===== config.mk =====
export PLATFORM = ihp-sg13g2
export DESIGN_NAME = alu_share_arbiter
export DESIGN_NICKNAME = d
export VERILOG_FILES = /design/src/rtl/alu_pkg.sv /design/src/rtl/rr_arbiter.sv /design/src/rtl/alu_share_arbiter.sv
export SDC_FILE = /design/constraint.sdc
export NUM_CORES = 1
export LEC_CHECK = 0
export ABC_CLOCK_PERIOD_IN_PS = 1650
export BUFFER_PORTS_ARGS = -buffer_cell sg13g2_buf_2
export CORE_UTILIZATION = 46
export CTS_BUF_LIST = sg13g2_buf_2 sg13g2_buf_4 sg13g2_buf_8
export DETAILED_ROUTE_END_ITERATION = 16
export HOLD_SLACK_MARGIN = 0.03
export MAX_ROUTING_LAYER = Metal4
export PLACE_DENSITY = 0.83
export SETUP_SLACK_MARGIN = 0.5
export SYNTH_ARGS = -nofsm -noshare
export SYNTH_HDL_FRONTEND = slang
export SYNTH_HIERARCHICAL = 1
export SYNTH_SLANG_ARGS = --single-unit

===== constraint.sdc =====
create_clock -name clk -period 1.65 [get_ports clk]
set_input_delay 0.2475 -clock clk [delete_from_list [all_inputs] [get_ports clk]]
set_output_delay 0.2475 -clock clk [all_outputs]
set_load 0.05 [all_outputs]

===== src/rtl/alu_pkg.sv =====
// Shared ALU definitions: control codes, data widths and arbiter FSM states.
// ctrl_legal backs the optional ALU_ARB_OPCHECK_EN illegal-opcode flag.
package alu_pkg;

  localparam int ALU_CTRL_W = 4;
  localparam int ALU_DATA_W = 32;

  localparam logic [ALU_CTRL_W-1:0] ALU_AND   = 4'b0000;
  localparam logic [ALU_CTRL_W-1:0] ALU_OR    = 4'b0001;
  localparam logic [ALU_CTRL_W-1:0] ALU_ADD   = 4'b0010;
  localparam logic [ALU_CTRL_W-1:0] ALU_XOR   = 4'b0011;
  localparam logic [ALU_CTRL_W-1:0] ALU_SUB   = 4'b0110;
  localparam logic [ALU_CTRL_W-1:0] ALU_SLT   = 4'b0111;
  localparam logic [ALU_CTRL_W-1:0] ALU_ADDB  = 4'b1000;
  localparam logic [ALU_CTRL_W-1:0] ALU_ADDBS = 4'b1001;

  typedef enum logic [1:0] {
    ST_IDLE,
    ST_EXEC,
    ST_RESP
  } arb_state_t;

  function automatic logic ctrl_legal(
    input logic [ALU_CTRL_W-1:0] c
  );
    return c inside {ALU_AND, ALU_OR, ALU_ADD,
                     ALU_XOR, ALU_SUB, ALU_SLT,
                     ALU_ADDB, ALU_ADDBS};
  endfunction

endpackage


===== src/rtl/rr_arbiter.sv =====
// Combinational round-robin pick: first set req bit
// strictly after 'last', wrapping modulo NUM_REQ.
module rr_arbiter #(
  parameter int NUM_REQ = 4,
  parameter int IDX_W   = $clog2(NUM_REQ)
) (
  input  logic [NUM_REQ-1:0] req,
  input  logic [IDX_W-1:0]   last,
  output logic [NUM_REQ-1:0] grant,
  output logic [IDX_W-1:0]   idx,
  output logic               any
);

  int j;

  // Walk from the farthest offset down so the nearest one wins.
  always_comb begin
    grant = '0;
    idx   = '0;
    any   = 1'b0;
    j     = 0;
    for (int k = NUM_REQ; k >= 1; k--) begin
      j = int'(last) + k;
      if (j >= NUM_REQ) j = j - NUM_REQ;
      if (req[j]) begin
        grant    = '0;
        grant[j] = 1'b1;
        idx      = IDX_W'(j);
        any      = 1'b1;
      end
    end
  end

endmodule


===== src/rtl/alu_share_arbiter.sv =====
// Shares one external 32-bit ALU among NUM_REQ requesters, one op in flight.
// Define ALU_ARB_OPCHECK_EN to flag illegal ctrl codes on rsp_err.
module alu_share_arbiter
  import alu_pkg::*;
#(
  parameter int NUM_REQ = 4,
  parameter int TAG_W   = 4,
  localparam int ID_W   = $clog2(NUM_REQ)
) (
  input  logic                          clk,
  input  logic                          rst_n,
  input  logic [NUM_REQ-1:0]            req_valid,
  output logic [NUM_REQ-1:0]            req_ready,
  input  logic [ALU_DATA_W*NUM_REQ-1:0] req_srcA,
  input  logic [ALU_DATA_W*NUM_REQ-1:0] req_srcB,
  input  logic [ALU_CTRL_W*NUM_REQ-1:0] req_ctrl,
  input  logic [TAG_W*NUM_REQ-1:0]      req_tag,
  output logic [ALU_DATA_W-1:0]         alu_srcA,
  output logic [ALU_DATA_W-1:0]         alu_srcB,
  output logic [ALU_CTRL_W-1:0]         alu_ctrl,
  input  logic [ALU_DATA_W-1:0]         alu_result,
  input  logic                          alu_zero,
  output logic                          rsp_valid,
  input  logic                          rsp_ready,
  output logic [ID_W-1:0]               rsp_id,
  output logic [TAG_W-1:0]              rsp_tag,
  output logic [ALU_DATA_W-1:0]         rsp_result,
  output logic                          rsp_zero,
  output logic                          rsp_err
);

  arb_state_t             state;
  logic [ID_W-1:0]        last_grant;
  logic [ID_W-1:0]        gidx;
  logic [ID_W-1:0]        op_id;
  logic [TAG_W-1:0]       op_tag;
  logic [NUM_REQ-1:0]     grant;
  logic                   gany;
  logic                   accept_ok;
  logic                   take;
  logic [ALU_CTRL_W-1:0]  sel_ctrl;

  rr_arbiter #(
    .NUM_REQ (NUM_REQ),
    .IDX_W   (ID_W)
  ) u_rr (
    .req   (req_valid),
    .last  (last_grant),
    .grant (grant),
    .idx   (gidx),
    .any   (gany)
  );

  // A new op is taken in IDLE, or in RESP as the response drains.
  assign accept_ok = rst_n &&
                     (state == ST_IDLE ||
                      (state == ST_RESP && rsp_ready));
  assign req_ready = accept_ok ? grant : '0;
  assign take      = accept_ok && gany;
  assign sel_ctrl  = req_ctrl[ALU_CTRL_W*gidx +: ALU_CTRL_W];

  always_ff @(posedge clk or negedge rst_n) begin
    if (!rst_n) begin
      alu_srcA   <= '0;
      alu_srcB   <= '0;
      alu_ctrl   <= '0;
      op_id      <= '0;
      op_tag     <= '0;
      last_grant <= ID_W'(NUM_REQ - 1);
    end else if (take) begin
      alu_srcA   <= req_srcA[ALU_DATA_W*gidx +: ALU_DATA_W];
      alu_srcB   <= req_srcB[ALU_DATA_W*gidx +: ALU_DATA_W];
      alu_ctrl   <= sel_ctrl;
      op_id      <= gidx;
      op_tag     <= req_tag[TAG_W*gidx +: TAG_W];
      last_grant <= gidx;
    end
  end

  always_ff @(posedge clk or negedge rst_n) begin
    if (!rst_n) begin
      state      <= ST_IDLE;
      rsp_valid  <= 1'b0;
      rsp_id     <= '0;
      rsp_tag    <= '0;
      rsp_result <= '0;
      rsp_zero   <= 1'b0;
    end else begin
      unique case (state)
        ST_IDLE: begin
          if (take) state <= ST_EXEC;
        end
        ST_EXEC: begin
          rsp_valid  <= 1'b1;
          rsp_id     <= op_id;
          rsp_tag    <= op_tag;
          rsp_result <= alu_result;
          rsp_zero   <= alu_zero;
          state      <= ST_RESP;
        end
        ST_RESP: begin
          if (rsp_ready) begin
            rsp_valid <= 1'b0;
            state     <= take ? ST_EXEC : ST_IDLE;
          end
        end
        default: state <= ST_IDLE;
      endcase
    end
  end

`ifdef ALU_ARB_OPCHECK_EN
  logic op_err;

  always_ff @(posedge clk or negedge rst_n) begin
    if (!rst_n) begin
      op_err  <= 1'b0;
      rsp_err <= 1'b0;
    end else begin
      if (take) op_err <= !ctrl_legal(sel_ctrl);
      if (state == ST_EXEC) rsp_err <= op_err;
    end
  end
`else
  assign rsp_err = 1'b0;
`endif

endmodule


==> impl_metrics.yaml <==
critical_path:
  cp_slowest_stage_delay_ns: 0.23
  worstPathArrival_ns: 1.50
  crit_path_frequent_cell: "mux2_1"
  r2r_cells: 10
  r2r_start: "last_grant[1]"
  startpoint_type: "register"
  worstSetupPathType: "reg -> reg"
  critPathMaxFanout: 7
  crit_slowest_cell: "mux4_1"
  ff2ff_setup_slack_ns: 0.33
  worst_r2r_endpoint: "alu_srcA[20]"
  path_cells: "inv_4 -> mux2_1 -> a22oi_1 -> o21ai_1 -> buf_2 -> buf_8 -> buf_16 -> buf_1 -> mux4_1 -> mux2_1"
  crit_required_ns: 1.82
  end_kind: "register"
pwr:
  p_clk_share_pct: 18.6
  ir_worst_vdd_mv: 8.82
  leakagePower_nw: 617
  netSwitchingPower_w: 0.00537
  power.density_nw_per_um2: 958
  internal_power_w: 0.0117
  seq_power_share_pct: 36.1
  p_comb_share_pct: 45.3
  p_sw_share_pct: 31.4
hold_path:
  hold_path.startpoint: "alu_result[23]"
  holdCritPathClass: "in -> reg"
  min_path_cells: 2
  worstHoldEndpoint: "rsp_result[23]"
cts:
  cts_tree: "done"
  clk_latency_ns: 0.29
  cts_sinks: 118
  cts-hold-fix-buffers: 0
  cts_buffers: 49
  clk_path_buf_depth: 3
  clkTransAtPathRegs_ns: 0.02
  htreeDepth: 5
  clockRootBuffer: "buf_8"
timing:
  fmax_mhz: 755
  drv_fanout: 1
  slew_headroom_pct: 90.9
  clock_skew_ns: 0.00424
  min_period_ns: 1.32
  setup_violations: 0
  fin_crit_sh_pct: 80.3
  rsz0062_at_grt: "true"
  tns_ns: 0
  maxSlewViolCount: 0
  worst_pin_slew_ns: 0.227
  hold_viol_final: 0
drt:
  num_vias: 5435
  drt_iter0_markers: 201
  via_per_inst: 5.66
  dr.pass1.iters: 4
  routed_wl_um: 34500
  wl_per_cell_um: 35.9
  drc: 0
  antenna_left: 0
yosys:
  syn_nets: 724
  avgSynthCellArea_um2: 29.3
  synth_cells: 396
  synth_area_leader_cell: "dfrbpq_1"
  synth_warnings: 4
  netlist.area_leader.share_pct: 49.8
  seq_area_frac_synth_pct: 49.8
  synth-seq-cells: 118
  synth_area_um2: 11600
  ys_top_cells_by_area: "dfrbpq_1, mux4_1, mux2_1, buf_8, buf_2"
  yosysUniqueCellTypes: 22
placement:
  io_buffers: 439
  globalplace.congestion: 0.835
  placed_cells_incl_taps: 878
  place_area_um2: 15900
  dp_hpwl_um: 28100
final_layout:
  syn_to_final_growth_pct: 53.8
  fin_nets: 1280
  drive_gt1_share_pct: 57.6
  fillCellCount: 940
  num_antenna_cells: 0
  fin_util_pct: 72.7
  stdcell_count: 960
  postLayoutCellArea_um2: 17900
die:
  taps: 0
  start_util_pct: 47.3
  fp.dieW_um: 194
  coreArea_um2: 24500
  fp.dieH_um: 194
  rows: 41
  io_pins: 441
  die_area_um2: 37600
run:
  drv_cap: 0
grt:
  gr-total-overflow: 0
  grt_pass1_vias: 6007
  antenna_found_initial: 0
  grt_max_degree: 17
  grt_pass1_wl_um: 47700
  groute.usage.overall_pct: 15.9
status:
  violations: "max-fanout violations"
  outcome: "finished with violations"
==> cells in the final DEF (no fill, tap or decap), drive strengths merged <==
cell type,netlist,routed
a21oi,7,7
a221oi,1,1
a22oi,1,1
and2,6,6
buf,33,587
dfrbpq,118,118
inv,13,23
mux2,116,116
mux4,72,72
nand2,4,4
nand2b,3,3
nand3,1,1
nor2,6,6
nor2b,4,4
nor3,1,1
o21ai,9,9
tielo,1,1
==> sequential cells by signal (all words and copies together), names as in the netlist <==
signal      cells
alu_ctrl        4
rsp_valid       1
state           2
last_grant      2
op_tag          4
alu_srcA       32
op_id           2
rsp_id          2
rsp_result     32
rsp_zero        1
alu_srcB       32
rsp_tag         4
==> through the flow <==
stage | power [W] | worst slack, ns | hold slack, ns
after detailed placement | 0.0133 | -0.0154 | 0.293
after floorplan | 0.0114 | 0.415 | 0.274
after global placement | 0.0132 | 0.0442 | 0.282
after CTS | 0.0170 | 0.340 | 0.130
final | 0.0171 | 0.325 | 0.144
after global routing | 0.0177 | 0.247 | 0.122
==> layer usage <==
layer	vias up	wire length [µm]	global-route usage [%]
Metal1	2834	-	-
Metal2	2514	18100	27.4
Metal3	87	15900	19.3
Metal4	0	514	0.0237
Metal5	-	0	-
==> Yosys cell counts <==
library cell,count
dfrbpq_1,118
mux2_1,116
mux4_1,72
inv_1,13
buf_2,12
buf_8,11
o21ai_1,9
a21oi_1,7
and2_1,6
buf_4,6
nor2_1,6
nand2_1,4
buf_1,3
nand2b_1,3
nor2b_1,3
a221oi_1,1
a22oi_1,1
buf_16,1
nand3_1,1
nor2b_2,1
nor3_1,1
tielo,1
==> repair_timing <==
action / CTS / global route
pin swaps: 9 / 4
gates resized for setup: 60 / 13
endpoints found under the setup margin: 96 / 85
setup buffers: 15 / 8
==> power by group through the flow <==
stage / sequential [W] / combinational (W) / clock [W]
final: 0.00618 / 0.00775 / 0.00318
after CTS: 0.00620 / 0.00761 / 0.00321
after detailed placement: 0.00619 / 0.00714 / 0
after global placement: 0.00617 / 0.00706 / 0
after floorplan: 0.00813 / 0.00330 / 0
after global routing: 0.00630 / 0.00806 / 0.00336
==> area by class of cell <==
cell class / count / area (µm²) / area share (%)
Clock buffer: 49 / 1160 / 6.47
Timing Repair Buffer: 538 / 5500 / 30.8
Sequential cell: 118 / 5780 / 32.4
Tie cell: 1 / 7.26 / 0.0407
Inverter: 13 / 78.0 / 0.437
Multi-Input combinational cell: 231 / 5270 / 29.5
Clock inverter: 10 / 54.4 / 0.305
==> critical path: cells and delay by family, from the launching register on <==
family / cells / cell delay, ns
DFF: 1 / 0.20
buffers and inverters: 5 / 0.40
AOI/OAI and AO/OA: 2 / 0.12
muxes: 3 / 0.48
==> logic make-up after synthesis <==
logic type,count (synthesis),share of synthesized area [%]
muxes,188,41.8
and+or+nand+nor,25,1.83
DFF,118,49.8
other,1,0.0625
buffers and inverters,46,5.11
AOI/OAI and AO/OA,18,1.47
==> worst max path at each step <==
stage,from,end,depth (start not counted)
after CTS,last_grant[1],alu_srcA[19],10
final,last_grant[1],alu_srcA[20],10
after global routing,last_grant[1],alu_srcA[20],10
after global placement,req_valid[3],alu_srcA[22],8
after floorplan,last_grant[1],alu_ctrl[0],10
after detailed placement,req_valid[3],alu_srcB[12],8
No activity file was read; power rests on OpenSTA's default activity.
